The PDK used here is IHP SG13G2 with a modified .lib file: the timing, capacitance and power values were changed, while the .lef, .gds and wire RC files are unchanged. All results below are for the modified .lib, and differ from what the original PDK gives.

===== config.mk =====
export PLATFORM = ihp-sg13g2
export DESIGN_NAME = astro_game_ctrl
export DESIGN_NICKNAME = d
export VERILOG_FILES = /design/src/rtl/astro_pkg.sv /design/src/rtl/astro_tick_gen.sv /design/src/rtl/astro_game_ctrl.sv
export SDC_FILE = /design/constraint.sdc
export NUM_CORES = 1
export LEC_CHECK = 0
export ABC_AREA = 1
export BUFFER_PORTS_ARGS = -buffer_cell sg13g2_buf_2
export CAP_MARGIN = 5
export CORE_UTILIZATION = 57
export DETAILED_ROUTE_END_ITERATION = 8
export LIB_FILES = /design/modified/sg13g2_stdcell_typ_1p20V_25C.lib
export PLACE_DENSITY = 0.79
export SLEW_MARGIN = 15
export SYNTH_ARGS = -nofsm -noshare
export SYNTH_HDL_FRONTEND = slang
export SYNTH_SLANG_ARGS = --single-unit

===== constraint.sdc =====
create_clock -name board_clk -period 3.6 [get_ports board_clk]
set_input_delay 0.36 -clock board_clk [delete_from_list [all_inputs] [get_ports board_clk]]
set_output_delay 0.36 -clock board_clk [all_outputs]
set_load 0.02 [all_outputs]

===== src/rtl/astro_pkg.sv =====
// Shared constants and helpers for the Astro Barrier game controller.
package astro_pkg;

  // Game state encoding, also driven straight onto the state output.
  localparam int unsigned StateW = 2;
  localparam logic [StateW-1:0] StIdle       = 2'b00;
  localparam logic [StateW-1:0] StPlay       = 2'b01;
  localparam logic [StateW-1:0] StLevelClear = 2'b10;
  localparam logic [StateW-1:0] StGameOver   = 2'b11;

  localparam int unsigned ScoreW = 8;
  localparam int unsigned LevelW = 2;
  localparam int unsigned ShotsW = 4;

  // Two BCD digits saturate here.
  localparam logic [ScoreW-1:0] ScoreMax = 8'h99;

  // Add one to a two-digit BCD value, sticking at 99.
  function automatic logic [ScoreW-1:0] bcd_inc(input logic [ScoreW-1:0] s);
    logic [ScoreW-1:0] r;
    if (s >= ScoreMax) begin
      r = ScoreMax;
    end else if (s[3:0] >= 4'd9) begin
      r = {s[7:4] + 4'd1, 4'd0};
    end else begin
      r = {s[7:4], s[3:0] + 4'd1};
    end
    return r;
  endfunction

endpackage


===== src/rtl/astro_tick_gen.sv =====
// Free-running game-tick divider with enable and synchronous clear.
module astro_tick_gen #(
  parameter int unsigned TICK_DIV = 2097152
) (
  input  logic board_clk,
  input  logic reset,
  input  logic en_i,
  input  logic clr_i,
  output logic wrap_o
);

  localparam int unsigned CntW = $clog2(TICK_DIV);
  localparam logic [CntW-1:0] CntMax = CntW'(TICK_DIV - 1);

  logic [CntW-1:0] cnt_q, cnt_d;

  // Wrap is a pure function of the count so it can feed next-state logic without loops.
  assign wrap_o = en_i && (cnt_q == CntMax);

  // Count 0..TICK_DIV-1 while enabled; clear wins over counting.
  always_comb begin
    cnt_d = cnt_q;
    if (clr_i) begin
      cnt_d = '0;
    end else if (en_i) begin
      cnt_d = wrap_o ? '0 : cnt_q + CntW'(1);
    end
  end

  // Counter register.
  always_ff @(posedge board_clk or posedge reset) begin
    if (reset) begin
      cnt_q <= '0;
    end else begin
      cnt_q <= cnt_d;
    end
  end

endmodule


===== src/rtl/astro_game_ctrl.sv =====
// Astro Barrier sequencing controller: game FSM, tick pacing, button arbitration,
// shot budget, target mask, level and BCD score.
module astro_game_ctrl
  import astro_pkg::*;
#(
  parameter int unsigned TICK_DIV         = 2097152,
  parameter int unsigned SHOTS_PER_LEVEL  = 8,
  parameter int unsigned NUM_TARGETS      = 3,
  parameter int unsigned NUM_LEVELS       = 4,
  parameter int unsigned CLEAR_HOLD_TICKS = 64
) (
  input  logic                   board_clk,
  input  logic                   reset,
  input  logic                   start_i,
  input  logic                   btn_fire_i,
  input  logic                   btn_left_i,
  input  logic                   btn_right_i,
  input  logic [NUM_TARGETS-1:0] hit_valid_i,
  input  logic                   shot_done_i,
  output logic                   game_tick_o,
  output logic                   fire_cmd_o,
  output logic                   left_cmd_o,
  output logic                   right_cmd_o,
  output logic                   level_init_o,
  output logic [StateW-1:0]      state_o,
  output logic [LevelW-1:0]      level_o,
  output logic [ShotsW-1:0]      shots_left_o,
  output logic                   shot_active_o,
  output logic [NUM_TARGETS-1:0] targets_alive_o,
  output logic [ScoreW-1:0]      score_o
);

  localparam int unsigned HoldW = (CLEAR_HOLD_TICKS > 1) ? $clog2(CLEAR_HOLD_TICKS) : 1;
  localparam logic [HoldW-1:0]  HoldLast  = HoldW'(CLEAR_HOLD_TICKS - 1);
  localparam logic [LevelW-1:0] LevelLast = LevelW'(NUM_LEVELS - 1);
  localparam logic [ShotsW-1:0] ShotsInit = ShotsW'(SHOTS_PER_LEVEL);

  // Synchroniser bit order: {start, fire, left, right}.
  logic [3:0] sync1_q, sync2_q;
  logic       start_prev_q;
  logic       start_s, fire_s, left_s, right_s;
  logic       start_rise, start_fall;

  logic [StateW-1:0]      state_q, state_d;
  logic [LevelW-1:0]      level_q, level_d;
  logic [ShotsW-1:0]      shots_q, shots_d;
  logic                   active_q, active_d;
  logic [NUM_TARGETS-1:0] alive_q, alive_d;
  logic [ScoreW-1:0]      score_q, score_d;
  logic [HoldW-1:0]       hold_q, hold_d;
  logic                   tick_q, tick_d;
  logic                   fire_q, fire_d;
  logic                   left_q, left_d;
  logic                   right_q, right_d;
  logic                   init_q, init_d;

  logic                   tick_en, tick_clr, tick_wrap;
  logic                   fire_ok;
  logic [NUM_TARGETS-1:0] newly_hit;

  assign start_s    = sync2_q[3];
  assign fire_s     = sync2_q[2];
  assign left_s     = sync2_q[1];
  assign right_s    = sync2_q[0];
  assign start_rise = start_s && !start_prev_q;
  assign start_fall = !start_s && start_prev_q;

  // The divider only runs while a level is live or being held; a level start restarts it.
  assign tick_en  = (state_q == StPlay) || (state_q == StLevelClear);
  assign tick_clr = (state_q == StIdle) || init_d;

  astro_tick_gen #(
    .TICK_DIV (TICK_DIV)
  ) u_tick_gen (
    .board_clk (board_clk),
    .reset     (reset),
    .en_i      (tick_en),
    .clr_i     (tick_clr),
    .wrap_o    (tick_wrap)
  );

  // Two-flop synchronisers plus the start edge detector.
  always_ff @(posedge board_clk or posedge reset) begin
    if (reset) begin
      sync1_q      <= '0;
      sync2_q      <= '0;
      start_prev_q <= 1'b0;
    end else begin
      sync1_q      <= {start_i, btn_fire_i, btn_left_i, btn_right_i};
      sync2_q      <= sync1_q;
      start_prev_q <= start_s;
    end
  end

  // Game FSM, arbitration and bookkeeping; exits look at the already-registered values.
  always_comb begin
    state_d   = state_q;
    level_d   = level_q;
    shots_d   = shots_q;
    active_d  = active_q;
    alive_d   = alive_q;
    score_d   = score_q;
    hold_d    = hold_q;
    tick_d    = 1'b0;
    fire_d    = 1'b0;
    left_d    = 1'b0;
    right_d   = 1'b0;
    init_d    = 1'b0;
    fire_ok   = 1'b0;
    newly_hit = '0;

    unique case (state_q)
      StIdle: begin
        if (start_rise) begin
          state_d  = StPlay;
          level_d  = '0;
          score_d  = '0;
          shots_d  = ShotsInit;
          alive_d  = '1;
          active_d = 1'b0;
          init_d   = 1'b1;
        end
      end
      StPlay: begin
        if (start_fall) begin
          state_d = StIdle;
        end else if (alive_q == '0) begin
          state_d = StLevelClear;
          hold_d  = '0;
        end else if ((shots_q == '0) && !active_q) begin
          state_d = StGameOver;
        end else begin
          tick_d  = tick_wrap;
          fire_ok = tick_wrap && fire_s && !active_q && (shots_q != '0);
          fire_d  = fire_ok;
          left_d  = tick_wrap && !fire_ok && left_s && !right_s;
          right_d = tick_wrap && !fire_ok && right_s && !left_s;
          if (fire_ok) begin
            shots_d  = shots_q - ShotsW'(1);
            active_d = 1'b1;
          end else if (shot_done_i) begin
            active_d = 1'b0;
          end
          newly_hit = hit_valid_i & alive_q;
          alive_d   = alive_q & ~hit_valid_i;
          for (int i = 0; i < NUM_TARGETS; i++) begin
            if (newly_hit[i]) begin
              score_d = bcd_inc(score_d);
            end
          end
        end
      end
      StLevelClear: begin
        if (tick_wrap) begin
          if (hold_q == HoldLast) begin
            if (level_q == LevelLast) begin
              state_d = StGameOver;
            end else begin
              state_d  = StPlay;
              level_d  = level_q + LevelW'(1);
              shots_d  = ShotsInit;
              alive_d  = '1;
              active_d = 1'b0;
              init_d   = 1'b1;
            end
          end else begin
            hold_d = hold_q + HoldW'(1);
          end
        end
      end
      StGameOver: begin
        if (!start_s) begin
          state_d = StIdle;
        end
      end
    endcase
  end

  // All game state and output strobes are registered.
  always_ff @(posedge board_clk or posedge reset) begin
    if (reset) begin
      state_q  <= StIdle;
      level_q  <= '0;
      shots_q  <= '0;
      active_q <= 1'b0;
      alive_q  <= '1;
      score_q  <= '0;
      hold_q   <= '0;
      tick_q   <= 1'b0;
      fire_q   <= 1'b0;
      left_q   <= 1'b0;
      right_q  <= 1'b0;
      init_q   <= 1'b0;
    end else begin
      state_q  <= state_d;
      level_q  <= level_d;
      shots_q  <= shots_d;
      active_q <= active_d;
      alive_q  <= alive_d;
      score_q  <= score_d;
      hold_q   <= hold_d;
      tick_q   <= tick_d;
      fire_q   <= fire_d;
      left_q   <= left_d;
      right_q  <= right_d;
      init_q   <= init_d;
    end
  end

  assign game_tick_o     = tick_q;
  assign fire_cmd_o      = fire_q;
  assign left_cmd_o      = left_q;
  assign right_cmd_o     = right_q;
  assign level_init_o    = init_q;
  assign state_o         = state_q;
  assign level_o         = level_q;
  assign shots_left_o    = shots_q;
  assign shot_active_o   = active_q;
  assign targets_alive_o = alive_q;
  assign score_o         = score_q;

endmodule


===== ihp-sg13g2_excerpts/config.mk =====
# Excerpt of ihp-sg13g2/config.mk
# A value set with ?= is a default, which the design's own settings replace.
export DONT_USE_CELLS += \
sg13g2_lgcp_1 \
sg13g2_sighold \
sg13g2_slgcp_1 \
sg13g2_dfrbp_2
export IO_PLACER_V ?= Metal2
export IO_PLACER_H ?= Metal3
export MIN_ROUTING_LAYER    ?= Metal2
export MAX_ROUTING_LAYER    ?= Metal5

===== ihp-sg13g2_excerpts/tech.lef =====
# Excerpt of ihp-sg13g2/lef/sg13g2_tech.lef
LAYER Metal1
  TYPE ROUTING ;
  DIRECTION HORIZONTAL ;
  PITCH 0.42 ;
  WIDTH 0.16 ;
END Metal1
LAYER Metal2
  TYPE ROUTING ;
  DIRECTION VERTICAL ;
  PITCH 0.48 ;
  WIDTH 0.20 ;
END Metal2
LAYER Metal3
  TYPE ROUTING ;
  DIRECTION HORIZONTAL ;
  PITCH 0.42 ;
  WIDTH 0.20 ;
END Metal3
LAYER Metal4
  TYPE ROUTING ;
  DIRECTION VERTICAL ;
  PITCH 0.48 ;
  WIDTH 0.20 ;
END Metal4
LAYER Metal5
  TYPE ROUTING ;
  DIRECTION HORIZONTAL ;
  PITCH 0.42 ;
  WIDTH 0.20 ;
END Metal5
# Excerpt of ihp-sg13g2/lef/sg13g2_stdcell.lef
SITE CoreSite
  CLASS CORE ;
  SIZE 0.48 BY 3.78 ;
END CoreSite

===== ihp-sg13g2_excerpts/setRC.tcl =====
# Excerpt of ihp-sg13g2/setRC.tcl
# kohm/um and pF/um, for estimates until the routed wires are extracted.
set_layer_rc -layer Metal2 -resistance 2.53519E-03 -capacitance 1.69121E-04
set_layer_rc -layer Metal3 -resistance 1.54329E-03 -capacitance 1.82832E-04
set_layer_rc -layer Metal4 -resistance 6.31424E-04 -capacitance 1.66454E-04
set_layer_rc -layer Metal5 -resistance 6.84051E-04 -capacitance 8.57431E-05
set_wire_rc -signal -resistance 2.07259E-03 -capacitance 1.73072E-04
set_wire_rc -clock -resistance 2.48603E-03 -capacitance 1.44812E-04

===== ihp-sg13g2_excerpts/modified/cells.lib =====
/* modified .lib (not the original values) */
/* An excerpt, not the whole library; the values are the modified ones that the flow read. Cells:
   for some kinds of gate, the type with the most instances after synthesis of the first run. It
   also covers part of the worst setup path after layout of the first run. Some of that path's arcs
   have their delay table, with only the index points near the path's slews and loads. The other
   tables are samples, cut to their first index points. Other cells, attributes and tables are
   omitted. */
/* /design/modified/sg13g2_stdcell_typ_1p20V_25C.lib (modified) */
library (sg13g2_stdcell_typ_1p20V_25C) {
  delay_model : table_lookup;
  capacitive_load_unit (1,pf);
  leakage_power_unit : "1pW";
  time_unit : "1ns";
  voltage_unit : "1V";
  input_threshold_pct_fall : 50;
  input_threshold_pct_rise : 50;
  nom_voltage : 1.2;
  output_threshold_pct_fall : 50;
  output_threshold_pct_rise : 50;
  slew_lower_threshold_pct_fall : 20;
  slew_lower_threshold_pct_rise : 20;
  slew_upper_threshold_pct_fall : 80;
  slew_upper_threshold_pct_rise : 80;
  power_lut_template (POWER_7x7ds1) {
    variable_1 : input_transition_time;
    variable_2 : total_output_net_capacitance;
  }
  lu_table_template (TIMING_DELAY_7x7ds1) {
    variable_1 : input_net_transition;
    variable_2 : total_output_net_capacitance;
  }
  power_lut_template (passive_POWER_7x1ds1) {
    variable_1 : input_transition_time;
  }
  cell (sg13g2_a21oi_1) {
    area : 9.072;
    cell_leakage_power : 56.0937;
    pin (Y) {
      direction : "output";
      function : "!((A1*A2)+B1)";
      timing () {
        related_pin : "A1";
        timing_sense : negative_unate;
        timing_type : combinational;
        cell_rise (TIMING_DELAY_7x7ds1) {
          index_1 ("0.0186, 0.0966, 0.174");
          index_2 ("0.001, 0.0234");
          values ( \
            "0.0440956, 0.167981", \
            "0.0682889, 0.198492", \
            "0.0815324, 0.224145" \
          );
        }
      }
    }
    pin (A1) {
      direction : "input";
      capacitance : 0.00204947;
    }
    pin (A2) {
      direction : "input";
      capacitance : 0.00207365;
    }
    pin (B1) {
      direction : "input";
      capacitance : 0.00195724;
    }
  }
  cell (sg13g2_buf_1) {
    area : 7.2576;
    pin (X) {
      direction : "output";
      function : "A";
      timing () {
        related_pin : "A";
        timing_sense : positive_unate;
        timing_type : combinational;
        cell_fall (TIMING_DELAY_7x7ds1) {
          index_1 ("0.0186, 0.0966, 0.174");
          index_2 ("0.001, 0.0234, 0.039");
          values ( \
            "0.060603, 0.124075, 0.16419", \
            "0.0983035, 0.163456, 0.203648", \
            "0.121234, 0.187984, 0.2283" \
          );
        }
      }
    }
    pin (A) {
      direction : "input";
      capacitance : 0.00201442;
    }
  }
  cell (sg13g2_buf_8) {
    area : 23.5872;
    cell_leakage_power : 422.541;
    pin (X) {
      direction : "output";
      function : "A";
    }
    pin (A) {
      direction : "input";
      capacitance : 0.00762354;
    }
  }
  cell (sg13g2_dfrbpq_1) {
    area : 48.9888;
    cell_leakage_power : 316.52;
    pin (Q) {
      direction : "output";
      function : "IQ";
      timing () {
        related_pin : "CLK";
        timing_sense : non_unate;
        timing_type : rising_edge;
        cell_fall (TIMING_DELAY_7x7ds1) {
          index_1 ("0.0186, 0.0966");
          index_2 ("0.0234, 0.039");
          values ( \
            "0.227939, 0.265667", \
            "0.26907, 0.306947" \
          );
        }
      }
    }
    pin (CLK) {
      direction : "input";
      capacitance : 0.00268659;
      internal_power () {
        rise_power (passive_POWER_7x1ds1) {
          index_1 ("0.0186, 0.0966");
          values ( \
            "0.0131457, 0.012686" \
          );
        }
      }
    }
    pin (D) {
      direction : "input";
      capacitance : 0.00137703;
    }
    pin (RESET_B) {
      direction : "input";
      capacitance : 0.00493406;
    }
    ff (IQ,IQN) {
      clear : "RESET_B'";
      clocked_on : "CLK";
      next_state : "D";
    }
  }
  cell (sg13g2_inv_1) {
    area : 5.4432;
    cell_leakage_power : 56.0728;
    pin (Y) {
      direction : "output";
      function : "!(A)";
      timing () {
        related_pin : "A";
        timing_sense : negative_unate;
        timing_type : combinational;
        cell_fall (TIMING_DELAY_7x7ds1) {
          index_1 ("0.0186, 0.0966");
          index_2 ("0.001, 0.0234, 0.039");
          values ( \
            "0.0204803, 0.0743126, 0.109806", \
            "0.0408747, 0.121385, 0.160146" \
          );
        }
      }
      internal_power () {
        related_pin : "A";
        rise_power (POWER_7x7ds1) {
          index_1 ("0.0186, 0.0966");
          index_2 ("0.001, 0.0234, 0.039");
          values ( \
            "0.00194351, 0.00249924, 0.0024916", \
            "0.00194294, 0.00218989, 0.00228801" \
          );
        }
      }
    }
    pin (A) {
      direction : "input";
      capacitance : 0.00200722;
    }
  }
  cell (sg13g2_nand2_1) {
    area : 7.2576;
    cell_leakage_power : 53.6221;
    pin (Y) {
      direction : "output";
      function : "!(A*B)";
      internal_power () {
        related_pin : "B";
        rise_power (POWER_7x7ds1) {
          index_1 ("0.0186, 0.0966");
          index_2 ("0.001, 0.0234");
          values ( \
            "0.00138107, 0.00148553", \
            "0.00127306, 0.00138915" \
          );
        }
      }
    }
    pin (A) {
      direction : "input";
      capacitance : 0.00199129;
    }
    pin (B) {
      direction : "input";
      capacitance : 0.0020549;
    }
  }
  cell (sg13g2_nand2_2) {
    area : 10.8864;
    pin (Y) {
      direction : "output";
      function : "!(A*B)";
      timing () {
        related_pin : "A";
        timing_sense : negative_unate;
        timing_type : combinational;
        cell_rise (TIMING_DELAY_7x7ds1) {
          index_1 ("0.0186, 0.0966");
          index_2 ("0.001, 0.0468");
          values ( \
            "0.0161514, 0.0684875", \
            "0.0307878, 0.102188" \
          );
        }
      }
    }
    pin (A) {
      direction : "input";
      capacitance : 0.00385822;
    }
    pin (B) {
      direction : "input";
      capacitance : 0.00394206;
    }
  }
  cell (sg13g2_nand2b_2) {
    area : 14.5152;
    pin (Y) {
      direction : "output";
      function : "!(!A_N*B)";
      timing () {
        related_pin : "A_N";
        timing_sense : positive_unate;
        timing_type : combinational;
        cell_fall (TIMING_DELAY_7x7ds1) {
          index_1 ("0.0186, 0.0966");
          index_2 ("0.001, 0.0468");
          values ( \
            "0.0665287, 0.148704", \
            "0.0966857, 0.179038" \
          );
        }
      }
    }
    pin (A_N) {
      direction : "input";
      capacitance : 0.00151778;
    }
    pin (B) {
      direction : "input";
      capacitance : 0.00387481;
    }
  }
  cell (sg13g2_nor2_1) {
    area : 7.2576;
    cell_leakage_power : 53.071;
    pin (Y) {
      direction : "output";
      function : "!(A+B)";
    }
    pin (A) {
      direction : "input";
      capacitance : 0.00200685;
    }
    pin (B) {
      direction : "input";
      capacitance : 0.00192658;
    }
  }
  cell (sg13g2_nor2_2) {
    area : 10.8864;
    pin (Y) {
      direction : "output";
      function : "!(A+B)";
      timing () {
        related_pin : "B";
        timing_sense : negative_unate;
        timing_type : combinational;
        cell_rise (TIMING_DELAY_7x7ds1) {
          index_1 ("0.0186, 0.0966");
          index_2 ("0.001, 0.0234");
          values ( \
            "0.0369625, 0.118187", \
            "0.061386, 0.158558" \
          );
        }
      }
    }
    pin (A) {
      direction : "input";
      capacitance : 0.00383019;
    }
    pin (B) {
      direction : "input";
      capacitance : 0.00369885;
    }
  }
  cell (sg13g2_o21ai_1) {
    area : 9.072;
    cell_leakage_power : 83.5824;
    pin (Y) {
      direction : "output";
      function : "!((A1+A2)*B1)";
      timing () {
        related_pin : "A1";
        timing_sense : negative_unate;
        timing_type : combinational;
        cell_rise (TIMING_DELAY_7x7ds1) {
          index_1 ("0.0186, 0.0966");
          index_2 ("0.001, 0.0234");
          values ( \
            "0.0741941, 0.248226", \
            "0.105837, 0.284196" \
          );
        }
      }
    }
    pin (A1) {
      direction : "input";
      capacitance : 0.00232637;
    }
    pin (A2) {
      direction : "input";
      capacitance : 0.00230501;
    }
    pin (B1) {
      direction : "input";
      capacitance : 0.00221464;
    }
  }
  cell (sg13g2_xnor2_1) {
    area : 14.5152;
    cell_leakage_power : 128.546;
    pin (Y) {
      direction : "output";
      function : "!(A^B)";
      timing () {
        related_pin : "A";
        timing_sense : non_unate;
        timing_type : combinational;
        cell_rise (TIMING_DELAY_7x7ds1) {
          index_1 ("0.0186, 0.0966");
          index_2 ("0.001, 0.0234");
          values ( \
            "0.0435169, 0.149132", \
            "0.0655502, 0.174866" \
          );
        }
      }
    }
    pin (A) {
      direction : "input";
      capacitance : 0.00427256;
    }
    pin (B) {
      direction : "input";
      capacitance : 0.00386712;
    }
  }
}

(results with the modified .lib)
# After elaboration in Yosys (flattened, before gate mapping)
# Cells that the tools add are included.
# W data, S select, Z words.
op_classes:
  addsub: 10
  magnitude_cmp: 6
  n_eq_ne: 19
  muxes: 92
  bitwise: 3
  reduce_logical: 36
ops:
  columns: ["operator", "count"]
  rows:
  - ["$mux W8", 21]
  - ["$mux W21", 3]
  - ["$mux W4", 8]
  - ["$mux W1", 29]
  - ["$add A4 B1 Y4 const B", 6]
  - ["$ge A8 B8 Y1 const B", 3]
  - ["$mux W2", 12]
  - ["$mux W6", 4]
  - ["$add A21 B1 Y21 const B", 1]
  - ["$eq A21 B21 Y1 const B", 1]
  - ["$mux W3", 7]
  - ["$reduce_and A5 Y1", 4]
  - ["$reduce_and A9 Y1", 2]
  - ["$ne A2 B2 Y1 const B", 8]
  - ["$pmux W8 S2", 1]
  - ["$ge A4 B4 Y1 const B", 3]
  - ["$logic_and A1 B1 Y1", 12]
  - ["$pmux W4 S3", 1]
  - ["$pmux W6 S2", 1]
  - ["$pmux W3 S3", 1]
  - ["$pmux W2 S4", 1]
  - ["$reduce_and A8 Y1", 1]
  - ["$reduce_bool A2 Y1", 4]
  - ["$add A6 B1 Y6 const B", 1]
  - ["other kinds (20)", 31]
word_totals:
  reg_bits: 61
  input_bits: 10
  output_inout_bits: 25
  elab_cells: 182

# Logic depth before layout (Yosys ltp)
# Gate-level depths: netlist of the first run.
logic_depth:
  word_depth: 24
  ltp_mapped: 24
  depth_no_buf: 24

# Hierarchy
# Synthesis of the first run repeated with hierarchy kept, for this count alone.
unflattened:
  cells_unflattened: 451
  area_unflattened_um2: 6129.0
modules_own_cells:
  columns: ["mod", "instances", "cells_each", "area_each_um2", "seq_area_each_um2"]
  rows:
  - ["astro_game_ctrl", 1, 316, 4194.9, 1959.6]
  - ["astro_tick_gen", 1, 135, 1934.2, 1028.8]

# Worst setup path before layout of the first run
# Ideal clock, no wire load.
synth_timing:
  path_type: "register to register"
  startpoint: "register state_q[1], in the netlist state_o[1]"
  endpoint: "register u_tick_gen.cnt_q[19]"
  setup_time_ns: 0.126
  arrival_ns: 1.420
  required_ns: 3.474
  setup_slack_ns: 2.054
  stages_incl_launch_ff: 19
  path_buffers: 1
  period_less_slack_ns: 1.546
  cell_sequence: "dfrbpq_1 > nand2_2 > nand4_1 > inv_1 > nand4_1 > nor3_2 > nand3_1 > nand2b_2 > nor2_2 > nand4_1 > inv_1 > nand2_2 > nor2_2 > nand4_1 > nand2_2 > inv_4 > buf_8 > nand3_1 > inv_2"
synth_between:
  elab_chain_cells: 7
  elab_cells_between_ends: 12
  classes_between: "eq/ne (2); mux (5); reduce/logical (5)"
synth_lines:
  columns: ["item", "line", "text"]
  rows:
  - ["start: declaration", "astro_game_ctrl.sv:44", "logic [StateW-1:0] state_q, state_d;"]
  - ["start signal: assignment", "astro_game_ctrl.sv:182", "state_q <= StIdle;"]
  - ["start signal: assignment", "astro_game_ctrl.sv:195", "state_q <= state_d;"]
  - ["$eq A2 B1 Y1 / $eq A2 B2 Y1 (equally long branches)", "astro_game_ctrl.sv:69, astro_game_ctrl.sv:112", null]
  - ["$logic_or A1 B1 Y1", "astro_game_ctrl.sv:69", "assign tick_en = (state_q == StPlay) || (state_q == StLevelClear);"]
  - ["$logic_and A1 B1 Y1", "astro_tick_gen.sv:18", "assign wrap_o = en_i && (cnt_q == CntMax);"]
  - ["$mux W1", "astro_game_ctrl.sv:154", "if (tick_wrap) begin"]
  - ["$pmux W1 S2", "astro_game_ctrl.sv:112", "unique case (state_q)"]
  - ["$logic_or A1 B1 Y1", "astro_game_ctrl.sv:70", "assign tick_clr = (state_q == StIdle) || init_d;"]
  - ["$mux W21 / $reduce_bool A2 Y1 (equally long branches)", null, null]
  - ["end signal: assignment", "astro_tick_gen.sv:35", "cnt_q <= cnt_d;"]
  - ["end: declaration", "astro_tick_gen.sv:15", "logic [CntW-1:0] cnt_q, cnt_d;"]
# Several ways; a longest one is shown, not always the timed one. The select of a mux whose other input is x is not followed.
# A chain may end at the register's enable or synchronous reset.

# Worst setup path in the final report of the first run
layout_timing:
  startpoint: "register state_q[1], in the netlist state_o[1]"
  endpoint: "register u_tick_gen.cnt_q[6]"
# Same word-level chain as after synthesis.

# Cells and area after synthesis of the first run, for the excerpt's cell types
synth_cell_usage:
  columns: ["lib_cell", "count", "area_um2"]
  rows:
  - ["nand2_1", 105, 762.0]
  - ["inv_1", 79, 430.0]
  - ["dfrbpq_1", 61, 2988.3]
  - ["o21ai_1", 27, 244.9]
  - ["a21oi_1", 15, 136.1]
  - ["nor2_1", 13, 94.3]
  - ["nand2_2", 5, 54.4]
  - ["nand2b_2", 3, 43.5]
  - ["xnor2_1", 3, 43.5]
  - ["nor2_2", 3, 32.7]
  - ["buf_8", 2, 47.2]
  - ["other types (15)", 151, 1406.1]
  - ["all cells", 467, 6283.2]

# Cell delays on the worst setup path of the routed design of the first run
# Extracted parasitics: loads include the wires, and delays are computed at the effective capacitance, not at the whole load.
layout_path_start:
  path_type: "register to register"
  launch_clk_at_ns: 0.3548
layout_arcs:
  columns: ["lib_cell", "arc", "edge_in_out", "input_wire_delay_ns", "input_transition_ns", "fanout", "load_pF", "arc_delay_ns", "t_out_ns"]
  rows:
  - ["dfrbpq_1", "CLK -> Q", "rise -> fall", 0.0000, 0.0344, 8, 0.0257, 0.2419, 0.5967]
  - ["nand2_2", "B -> Y", "fall -> rise", 0.0001, 0.0922, 5, 0.0193, 0.0638, 0.6606]
  - ["nand4_1", "B -> Y", "rise -> fall", 0.0003, 0.0492, 2, 0.0053, 0.0918, 0.7527]
  - ["inv_1", "A -> Y", "fall -> rise", 0.0000, 0.0757, 2, 0.0059, 0.0542, 0.8069]
  - ["nand4_1", "A -> Y", "rise -> fall", 0.0001, 0.0429, 4, 0.0151, 0.1416, 0.9485]
  - ["nor3_2", "C -> Y", "fall -> rise", 0.0003, 0.1535, 2, 0.0056, 0.1224, 1.0712]
  - ["nand3_1", "A -> Y", "rise -> fall", 0.0000, 0.1079, 3, 0.0093, 0.1006, 1.1718]
  - ["nand2b_2", "A_N -> Y", "fall -> fall", 0.0001, 0.0850, 3, 0.0097, 0.1078, 1.2797]
  - ["nor2_2", "B -> Y", "fall -> rise", 0.0001, 0.0355, 4, 0.0114, 0.0815, 1.3613]
  - ["nand4_1", "A -> Y", "rise -> fall", 0.0001, 0.0770, 4, 0.0120, 0.1322, 1.4935]
  - ["inv_1", "A -> Y", "fall -> rise", 0.0001, 0.1303, 1, 0.0043, 0.0604, 1.5540]
  - ["nand2_2", "A -> Y", "rise -> fall", 0.0000, 0.0468, 3, 0.0112, 0.0469, 1.6009]
  - ["nor2_2", "B -> Y", "fall -> rise", 0.0001, 0.0381, 3, 0.0114, 0.0827, 1.6837]
  - ["nand4_1", "A -> Y", "rise -> fall", 0.0000, 0.0797, 1, 0.0053, 0.0892, 1.7730]
  - ["nand2_2", "A -> Y", "fall -> rise", 0.0000, 0.0790, 1, 0.0090, 0.0393, 1.8123]
  - ["inv_4", "A -> Y", "rise -> fall", 0.0000, 0.0320, 5, 0.0151, 0.0290, 1.8414]
  - ["buf_1", "A -> X", "fall -> fall", 0.0001, 0.0199, 6, 0.0156, 0.1025, 1.9440]
  - ["buf_1", "A -> X", "fall -> fall", 0.0001, 0.0648, 5, 0.0153, 0.1239, 2.0680]
  - ["buf_1", "A -> X", "fall -> fall", 0.0002, 0.0647, 8, 0.0281, 0.1592, 2.2274]
  - ["nand3b_1", "B -> Y", "fall -> rise", 0.0003, 0.1070, 1, 0.0023, 0.0504, 2.2781]
  - ["inv_1", "A -> Y", "rise -> fall", 0.0000, 0.0359, 1, 0.0054, 0.0368, 2.3148]
layout_capture:
  arrival_ns: 2.3149
  required_ns: 3.8347
  setup_slack_ns: 1.5198

(results with the modified .lib)
==> results.md, run 1 <==
- Setup ws final: 1520 ps
- Final number of hold-violating endpoints: 0
- Fin area: 7030 um2
- Hold Crit Class: in2reg
- Die extent in x: 140 um
- Arrival @ worst endpoint: 2310 ps
- Dpl cell area: 6620 um2
- Yosys reg bits: 61
- Failing checks: max-fanout violations
- Clk sinks: 61
- Grt Metal4 use: 0
- Hpwl dp: 7980 um
- Unrepaired setup endpoints after global routing: no
- Worst-Margin Slew: 416 ps
- Relative slew slack: 0.834
- Cts-stage hold buffer count: 0
- TNS Setup: 0 ps
- Crit path kind: reg2reg
- Post-Route Skew: 2.13 ps
- GPL Wtd Cong: 0.481
- CTS buffer count: 17
- IO Pins: 35
- Postcts setup bufs: 0
- Fin crit share: 0.578
- First-pass GRT wire length: 17200 um
- Vias: 3092
- Vert. Die Dim: 140 um
- Largest net degree at the start of global routing: 17
- Final Max Tran Viols: 0
- Metal3 usage: 0.121
- Gr busiest metal: Metal2
- Routed WL per cell: 19.2 um
- Final ANT Viol Nets: 0
- CTS tree: built
- Antenna cells: 0
- Layout area overhead: 12.0%
- Crit Path Max Fanout: 8
- Tapcell Cnt: 0
- Vias in the first global route: 3077
- WP data required: 3830 ps
- Drt via density: 5.83
- Outcome: finished, violations left
- Tmin final: 2080 ps
- Reg clk slew, reported paths: 40 ps
- PD cells: 319 nW/um2
- Worst setup SP type: flop
- Post-Place Setup Slack: 1560 ps
- Leakage: 164 nW
- Worst skew pair latency: 360 ps
- Metal2 Use GR: 0.187
- Synth Warn #: 1
- Total GRT Usage: 0.0748
- Mapped Cells: 467
- Global route overflow: 0
- Max-Cap Viols: 0
- Synth unique cells: 26
- Syn Area/Cell: 13.5 um2
- # nets final: 539
- Drt drc: 0
- Syn nets: 477
- Pins over their fanout limit: 1
- Max IR drop VDD: 5.50 mV
- CTS Root Cell: buf_4
- Full die area: 19600 um2
- DRT iter0 DRCs: 158
- IO buf count: 34
- Core ar.: 10700 um2
- FMAX: 0.481 GHz
- Initial antenna violation count: 0
- Share of cells above drive strength 1: 0.164
- Sequential area share after synthesis: 0.476
- FP Rows: 27
- Final WL: 10200 um
- Htree depth: 4
- Starting density of the core: 0.588
- Total iterations of the first detailed-routing run: 4
- Resized cells post-CTS: 0
- Worst Setup End Kind: flop
- Final setup vio count: 0
- Synthesized area: 6280 um2
- Max Root-Sink Buffers: 2
Yosys cell counts:
cell | number | area, um2
nor2_1 | 13 | 94.3
buf_4 | 1 | 14.5
buf_2 | 1 | 9.07
nand2b_2 | 3 | 43.5
inv_4 | 1 | 10.9
nand2_2 | 5 | 54.4
nor2_2 | 3 | 32.7
nor3_2 | 1 | 16.3
nand2_1 | 105 | 762
nor2b_2 | 1 | 12.7
buf_8 | 2 | 47.2
nor4_1 | 1 | 10.9
xnor2_1 | 3 | 43.5
a21oi_1 | 15 | 136
nand4_1 | 9 | 98.0
nand3_1 | 69 | 626
a21o_1 | 3 | 38.1
o21ai_1 | 27 | 245
nand3b_1 | 3 | 38.1
a22oi_1 | 1 | 10.8
xor2_1 | 2 | 29.0
inv_1 | 79 | 430
inv_2 | 19 | 138
nand2b_1 | 33 | 299
nor3_1 | 6 | 54.4
dfrbpq_1 | 61 | 2990
cell families (layout without fill, tap and decap cells):
| kind of cell | Yosys count | count (layout) | share of synthesized area |
|---|---|---|---|
| xor+xnor | 5 | 5 | 0.0116 |
| buf+inv | 103 | 166 | 0.103 |
| simple gates | 252 | 252 | 0.341 |
| compound gates | 46 | 46 | 0.0684 |
| flops | 61 | 61 | 0.476 |
registers in the layout, summed over array words and instances (netlist names):
register and count:
u_tick_gen.cnt_q 21, score_o 8, hold_q 6, shots_left_o 4, sync1_q 4, sync2_q 4
targets_alive_o 3, level_o 2, state_o 2, fire_cmd_o 1, game_tick_o 1, left_cmd_o 1
level_init_o 1, right_cmd_o 1, shot_active_o 1, start_prev_q 1
cells in the final DEF (no fill, tap or decap), types with 5 or more instances in the layout:
master    count
a21oi_1      15
nor2_1       13
buf_1        13
nand2_2       5
inv_2        19
nand4_1       9
o21ai_1      27
nand3_1      69
buf_2        37
buf_8        16
nor3_1        6
nand2_1     105
nand2b_1     33
dfrbpq_1     61
inv_1        79
per-stage QoR:
stage	utilization	hold WS, ps	power, mW	std cells
final	0.659	99.4	2.24	530
after floorplan	-	200	1.64	467
after global placement	0.619	201	1.76	510
after detailed placement	0.619	201	1.78	510
after global routing	0.659	62.0	2.36	530
after CTS	0.659	87.4	2.25	530
critical path, stage by stage (launching register included):
cell	delay (ps)
dfrbpq_1	240
nand2_2	60
nand4_1	90
inv_1	50
nand4_1	140
nor3_2	120
nand3_1	100
nand2b_2	110
nor2_2	80
nand4_1	130
inv_1	60
nand2_2	50
nor2_2	80
nand4_1	90
nand2_2	40
inv_4	30
buf_1	100
buf_1	120
buf_1	160
nand3b_1	50
inv_1	40
report_power, final:
part	internal (mW)	total [mW]	switching, mW
clock	0.297	0.465	0.168
sequential	1.23	1.28	0.0459
combinational	0.172	0.496	0.324
total	1.70	2.24	0.538
per-layer routing:
metal,vias to the layer above,part of all wire,routed length [um]
Metal5,-,0.0011,11
Metal4,3,0.031,319
Metal3,63,0.46,4730
Metal2,1382,0.50,5130
Metal1,1644,-,-
worst paths after layout:
kind | startpoint | end | slack, ps | cells past startpoint
worst max-delay path | state_o[1]$_DFFE_PP0P_ | u_tick_gen.cnt_q[6]$_DFFE_PP0P_ | 1520 | 20
max in group asynchronous | reset | targets_alive_o[1]$_DFFE_PP1P_ | 2270 | 6
worst min register to register | sync1_q[0]$_DFF_PP0_ | sync2_q[0]$_DFF_PP0_ | 210 | 0
worst max register to register | state_o[1]$_DFFE_PP0P_ | u_tick_gen.cnt_q[6]$_DFFE_PP0P_ | 1520 | 20
min in group asynchronous | reset | sync1_q[1]$_DFF_PP0_ | 330 | 2
worst min-delay path | start_i | sync1_q[3]$_DFF_PP0_ | 100 | 1
area by class of cell:
cell class              count  area, um2
flip-flops and latches     61       2990
inverters                  99        579
fillers                   541       3650
clock buffers              20        419
multi-input cells         303       2650
repair buffers             47        403
Power figures use the tool's default switching activity.
==> inputs of run 2 (changes only) <==
--- a/config.mk
+++ b/config.mk
@@ -5,13 +5,13 @@
 export SDC_FILE = /design/constraint.sdc
 export NUM_CORES = 1
 export LEC_CHECK = 0
-export ABC_AREA = 1
+export ABC_AREA = 0
 export BUFFER_PORTS_ARGS = -buffer_cell sg13g2_buf_2
 export CAP_MARGIN = 5
-export CORE_UTILIZATION = 57
+export CORE_UTILIZATION = 54
 export DETAILED_ROUTE_END_ITERATION = 8
 export LIB_FILES = /design/modified/sg13g2_stdcell_typ_1p20V_25C.lib
-export PLACE_DENSITY = 0.79
+export PLACE_DENSITY = 0.78
 export SLEW_MARGIN = 15
 export SYNTH_ARGS = -nofsm -noshare
 export SYNTH_HDL_FRONTEND = slang
==> constraint.sdc (replaced) <==
create_clock -name board_clk -period 1.85 [get_ports board_clk]
set_input_delay 0.185 -clock board_clk [delete_from_list [all_inputs] [get_ports board_clk]]
set_output_delay 0.185 -clock board_clk [all_outputs]
set_load 0.02 [all_outputs]
(results with the modified .lib)
==> results.md, run 2 <==
- Final setup vio count: 0 (unchanged)
- Dpl cell area: 6990 um2 (+5.7%)
- Fin area: 7660 um2 (+8.9%)
- Worst setup SP type: flop
- DRT iter0 DRCs: 231 (+46%)
- Final core occ: 0.628 (-0.0310)
- Arrival @ worst endpoint: 2030 ps (-280 ps)
- Total iterations of the first detailed-routing run: 5 (+1)
- Post-synthesis mux area share: 0.00806 (+0.00806)
- Main combinational cell family by area after synthesis: simple AND/OR/NAND/NOR gates
- IO Pins: 35 (unchanged)
- Vert. Die Dim: 147 um (+4.9%)
- CTS tree: built
- Max-Cap Viols: 0 (unchanged)
- Tapcell Cnt: 0 (unchanged)
- Most flop-heavy register: u_tick_gen.cnt_q
- Layout fillers: 626 (+16%)
- IO buf count: 34 (unchanged)
- Tmin final: 1780 ps (-298 ps)
- Hold path cells: 3 (+2)
- Max IR drop VDD: 10.1 mV (+84%)
- Complex-gate fraction of the synthesized area: 0.159 (+0.0905)
- Synth area leaders: dfrbpq_1 44%, nor2_1 5.3%, a21oi_1 5.0%
- Routed WL per cell: 24.0 um (+25%)
- Largest net degree at the start of global routing: 17 (unchanged)
- Top_reg_cell synth: dfrbpq_1
- Layout area overhead: 13.4%
- CP bufs+invs: 1 (-6)
- CTS Root Cell: buf_4
- Synth Warn #: 1 (unchanged)
- Hold Slack: 20.1 ps (-79.3 ps)
- Setup ws final: 68.3 ps (-1450 ps)
- Initial antenna violation count: 0 (unchanged)
- Reg clk slew, reported paths: 40 ps (about the same)
- Post-synthesis simple-gate area fraction: 0.277 (-0.0644)
- Slowest CP cell: dfrbpq_2
- Metal4 Routed Length: 716 um (+120%)
- Post-synth top area share: 0.442 (-0.0332)
- Worst-Margin Slew: 293 ps (-123 ps)
- Metal3 WL: 5080 um (+7.4%)
- Outcome: finished, violations left
- Mapped Cells: 458 (-1.9%)
- XOR/XNOR Fraction of Synth Area: 0.0430 (+0.0314)
- Htree depth: 4 (unchanged)
- First-pass GRT wire length: 20200 um (+18%)
- Crit Path Max Fanout: 7 (-1)
- Syn nets: 468 (-1.9%)
- Failing checks: max-fanout violations
- # nets final: 538 (-0.19%)
- Pins over their fanout limit: 1 (unchanged)
- GPL Wtd Cong: 0.499 (+3.9%)
- Worst Setup End Kind: flop
- Post-Place Setup Slack: 24.3 ps (-1540 ps)
- Final WL: 12700 um (+25%)
- Drt via density: 6.64 (+14%)
- Final Max Tran Viols: 0 (unchanged)
- Critical path cell sequence: buf_2, a21oi_1, o21ai_1, a21oi_1, or4_1, and2_1, a21oi_1, nor2b_1, mux2_1, a21o_1
- R2R cell count: 10 (-50%)
- Largest register FFs: 21 (unchanged)
- Synth area leader: dfrbpq_1
- Vias: 3514 (+14%)
- FP Rows: 29 (+7.4%)
- Final number of hold-violating endpoints: 0 (unchanged)
- CTS buffer count: 17 (unchanged)
- WP depth: 10 (-50%)
- Starting density of the core: 0.553 (-0.0350)
- FMAX: 0.561 GHz (+17%)
- Antenna cells: 0 (unchanged)
- Top-count cell post-synth: dfrbpq_1
- TNS Setup: 0 ps (unchanged)
- Synth unique cells: 35 (+35%)
- Relative slew slack: 0.883 (+0.0492)
- Synthesized area: 6760 um2 (+7.5%)
- Final ANT Viol Nets: 0 (unchanged)
- Syn Area/Cell: 14.7 um2 (+9.6%)
- Worst skew pair latency: 370 ps (about the same)
- Yosys reg bits: 61 (unchanged)
- Global route overflow: 0 (unchanged)
- Hpwl dp: 9310 um (+17%)
- Total GRT Usage: 0.0800 (+0.00519)
- Crit path kind: reg2reg
- PD cells: 595 nW/um2 (+87%)
- Drt drc: 0 (unchanged)
- Top cells by count, synth: 61 x dfrbpq_1, 49 x nor2_1, 39 x nand2_1
- Vias in the first global route: 3337 (+8.4%)
- Leakage: 197 nW (+20%)
- Die extent in x: 147 um (+4.9%)
- Fin crit share: 0.963 (+0.385)
- WL Metal2: 6890 um (+34%)
- R2R setup slack: 70 ps (-1450 ps)
- Share of cells above drive strength 1: 0.161 (-0.00347)
- Sequential area share after synthesis: 0.442 (-0.0332)
- Most frequent cells in the layout: 56 x dfrbpq_1, 49 x nor2_1, 46 x buf_2
- Post-Route Skew: 5.09 ps (+2.96 ps)
- Cell mode on critical path: a21oi_1
- CP max stage delay: 250 ps (about the same)
- Core ar.: 12200 um2 (+14%)
- Hold Crit Class: in2reg
- Commonest non-fill, non-tap cell in the layout: dfrbpq_1
- Crit-path leading delay family: compound AO/OA/AOI/OAI gates
- WP data required: 2090 ps (-1740 ps)
- Clk sinks: 61 (unchanged)
- Full die area: 21600 um2 (+10%)
- Max Root-Sink Buffers: 2 (unchanged)
run 2: cell families after synthesis:
group,after synthesis
XOR/XNOR,20
multiplexers,3
buffers and inverters,61
AND/OR/NAND/NOR,209
flip-flops,61
AO/OA/AOI/OAI,104
run 2: metal layers:
metal,track usage,share of wire
Metal5,0,0.0011
Metal4,0.00300,0.056
Metal3,0.116,0.40
Metal2,0.214,0.54
run 2: tightest hold or removal path: stages:
cell,delay (ps)
buf_2,70
a21oi_1,60
nor2_1,40
run 2: timing repair:
| item | in CTS | in global routing |
|---|---|---|
| endpoints found under the hold margin | 4 | 0 |
| hold buffers | 4 | 0 |
| endpoints found under the setup margin | 0 | 21 |
| gates resized for setup | 0 | 17 |
| setup buffers | 0 | 13 |
run 2: report_power, final:
group / switching, mW / internal, mW
Clock: 0.351 / 0.580
Sequential: 0.0895 / 2.36
Combinational: 0.719 / 0.453
run 2: path summary, 6_finish.rpt:
check,start,endpoint
max,score_o[0]$_DFFE_PP0P_,score_o[2]$_DFFE_PP0P_
min,hit_valid_i[0],targets_alive_o[0]$_DFFE_PP1P_
max reg2reg,score_o[0]$_DFFE_PP0P_,score_o[2]$_DFFE_PP0P_
min reg2reg,sync1_q[3]$_DFF_PP0_,sync2_q[3]$_DFF_PP0_
max in group asynchronous,reset,u_tick_gen.cnt_q[14]$_DFFE_PP0P_
min in group asynchronous,reset,state_o[1]$_DFFE_PP0P_
run 2: cell type report:
type                       instances  area (um2)  share of cell area
clock buffer                      20         419              0.0547
inverter                          26         142              0.0185
multi-input combinational        336        3350               0.437
sequential                        61        3000               0.391
timing repair buffer              86         755              0.0985
run 2: through the flow:
stage	power (mW)	instances
CTS	4.47	516
global route	4.77	529
finish	4.56	529
floorplan	3.29	458
detailed placement	3.53	492
global placement	3.50	492
==> inputs of run 3 (changes only) <==
--- a/config.mk
+++ b/config.mk
@@ -6,7 +6,7 @@
 export NUM_CORES = 1
 export LEC_CHECK = 0
 export ABC_AREA = 0
-export BUFFER_PORTS_ARGS = -buffer_cell sg13g2_buf_2
+export BUFFER_PORTS_ARGS = -buffer_cell sg13g2_buf_4
 export CAP_MARGIN = 5
 export CORE_UTILIZATION = 54
 export DETAILED_ROUTE_END_ITERATION = 8
(results with the modified .lib)
==> results.md, run 3 (same netlist as run 2, synthesis figures left out) <==
- Drt drc: 0 (unchanged)
- Metal3 WL: 5070 um (about the same)
- Outcome: finished, violations left
- Fin crit share: 0.960 (-0.00298)
- Layout area overhead: 16.8%
- R2R cell count: 10 (unchanged)
- Worst Setup End Kind: flop
- Hpwl dp: 9040 um (-2.9%)
- Clk sinks: 61 (unchanged)
- Most frequent cells in the layout: 55 x dfrbpq_1, 51 x buf_1, 47 x nor2_1
- DRT iter0 DRCs: 335 (+45%)
- Final WL: 12400 um (-2.4%)
- Most flop-heavy register: u_tick_gen.cnt_q
- Post-Place Setup Slack: 16.3 ps (-8.02 ps)
- IO buf count: 34 (unchanged)
- Core ar.: 12200 um2 (unchanged)
- Tapcell Cnt: 0 (unchanged)
- Total design power: 4.62 mW (+1.3%)
- GPL Wtd Cong: 0.469 (-6.1%)
- Commonest non-fill, non-tap cell in the layout: dfrbpq_1
- Initial antenna violation count: 0 (unchanged)
- Metal4 Routed Length: 721 um (+0.70%)
- Drt via density: 6.56 (-1.3%)
- Tmin final: 1780 ps (-5.52 ps)
- R2R setup slack: 70 ps (about the same)
- Total iterations of the first detailed-routing run: 4 (-1)
- Hold Slack: 13.3 ps (-6.83 ps)
- Largest register FFs: 21 (unchanged)
- Start of the worst register-to-register path: score_o[0]$_DFFE_PP0P_
- Max-Cap Viols: 0 (unchanged)
- Share of cells above drive strength 1: 0.150 (-0.0107)
- Arrival @ worst endpoint: 2020 ps (about the same)
- Post-Route Skew: 2.42 ps (-2.68 ps)
- Htree depth: 4 (unchanged)
- Psw: 1.17 mW (+0.44%)
- Leakage: 189 nW (-3.7%)
- Die extent in x: 147 um (unchanged)
- WP data required: 2090 ps (about the same)
- Relative slew slack: 0.838 (-0.0453)
- Full die area: 21600 um2 (unchanged)
- Reg clk slew, reported paths: 40 ps (about the same)
- Crit path kind: reg2reg
- Worst-Margin Slew: 406 ps (+114 ps)
- Crit Path Max Fanout: 7 (unchanged)
- Antenna cells: 0 (unchanged)
- Critical R2R Capture: score_o[2]$_DFFE_PP0P_
- Switching Fraction: 0.252 (-0.00215)
- Max Root-Sink Buffers: 2 (unchanged)
- Setup ws final: 73.8 ps (+5.52 ps)
- CTS buffer count: 17 (unchanged)
- Largest net degree at the start of global routing: 17 (unchanged)
- Comb power frac: 0.268 (+0.011)
- CTS tree: built
- Final setup vio count: 0 (unchanged)
- Max IR drop VDD: 7.64 mV (-25%)
- Routed WL per cell: 23.0 um (-4.4%)
- Worst hold path startpoint: hit_valid_i[2]
- Worst Hold Path EP: targets_alive_o[2]$_DFFE_PP1P_
- Pins over their fanout limit: 1 (unchanged)
- # nets final: 549 (+2.0%)
- Internal power: 3.45 mW (+1.6%)
- CTS Root Cell: buf_4
- Worst setup SP type: flop
- Vias in the first global route: 3322 (-0.45%)
- Final number of hold-violating endpoints: 0 (unchanged)
- FP Rows: 29 (unchanged)
- Hold path cells: 3 (unchanged)
- Total GRT Usage: 0.0781 (-0.00191)
- Failing checks: max-fanout violations
- Global route overflow: 0 (unchanged)
- FMAX: 0.563 GHz (+0.31%)
- TNS Setup: 0 ps (unchanged)
- Clk network pwr share: 0.201 (-0.003)
- IO Pins: 35 (unchanged)
- Final ANT Viol Nets: 0 (unchanged)
- WL Metal2: 6590 um (-4.4%)
- Vert. Die Dim: 147 um (unchanged)
- Hold Crit Class: in2reg
- Final Max Tran Viols: 0 (unchanged)
- PD cells: 585 nW/um2 (-1.6%)
- First-pass GRT wire length: 19800 um (-1.7%)
- Starting density of the core: 0.553 (unchanged)
- Unrepaired setup endpoints after global routing: yes
- Vias: 3540 (+0.74%)
- Worst skew pair latency: 360 ps (about the same)
- Sequential Power Share: 0.530 (-0.008)
-- run 3: worst max-delay path by stage --
stage | from | to | slack [ps] | cells after the start
after floorplan | state_o[0]$_DFFE_PP0P_ | level_o[0]$_DFFE_PP0P_ | 90 | 14
after global placement | hit_valid_i[0] | score_o[0]$_DFFE_PP0P_ | 70 | 11
after detailed placement | hit_valid_i[0] | score_o[6]$_DFFE_PP0P_ | 20 | 11
after CTS | score_o[6]$_DFFE_PP0P_ | score_o[6]$_DFFE_PP0P_ | 50 | 9
after global routing | score_o[2]$_DFFE_PP0P_ | score_o[0]$_DFFE_PP0P_ | -90 | 9
final | score_o[0]$_DFFE_PP0P_ | score_o[2]$_DFFE_PP0P_ | 70 | 10
-- run 3: layer usage --
metal | GRT usage | vias to the layer above | part of all wire
Metal4 | 0 | 2 | 0.058
Metal1 | - | 1792 | -
Metal5 | 0 | - | 0.00065
Metal2 | 0.216 | 1610 | 0.53
Metal3 | 0.110 | 136 | 0.41
-- run 3: what timing repair did --
action,CTS,global route
hold buffers,4,0
gates resized for setup,0,18
hold endpoints to repair,4,0
setup buffers,0,20
setup endpoints to repair,0,18
-- run 3: through the flow --
stage | cells | utilization | cell area, um2
floorplan | 458 | - | 6760
global placement | 496 | 0.589 | 7190
CTS | 520 | 0.629 | 7680
detailed placement | 496 | 0.589 | 7190
finish | 540 | 0.646 | 7890
global route | 540 | 0.646 | 7890
-- run 3: area by class of cell --
cell class | count | area (um2)
clock buffers | 20 | 419
fillers | 628 | 4320
inverters | 26 | 142
multi-input cells | 336 | 3330
flip-flops and latches | 61 | 3000
repair buffers | 97 | 1000
-- run 3: worst max-delay path, stage by stage (launching register included) --
cell      delay, ps
dfrbpq_1        260
buf_2           150
a21oi_1          70
o21ai_1         180
a21oi_1         110
or4_1           180
and2_1           90
a21oi_1          90
nor2b_1         170
mux2_1          220
a21o_1          110
-- run 3: power groups by stage --
stage / logic (mW) / clock network [mW] / registers (mW)
floorplan: 0.819 / 0 / 2.47
global placement: 1.10 / 0 / 2.45
detailed placement: 1.12 / 0 / 2.46
CTS: 1.13 / 0.948 / 2.44
global route: 1.38 / 1.01 / 2.46
finish: 1.24 / 0.930 / 2.45
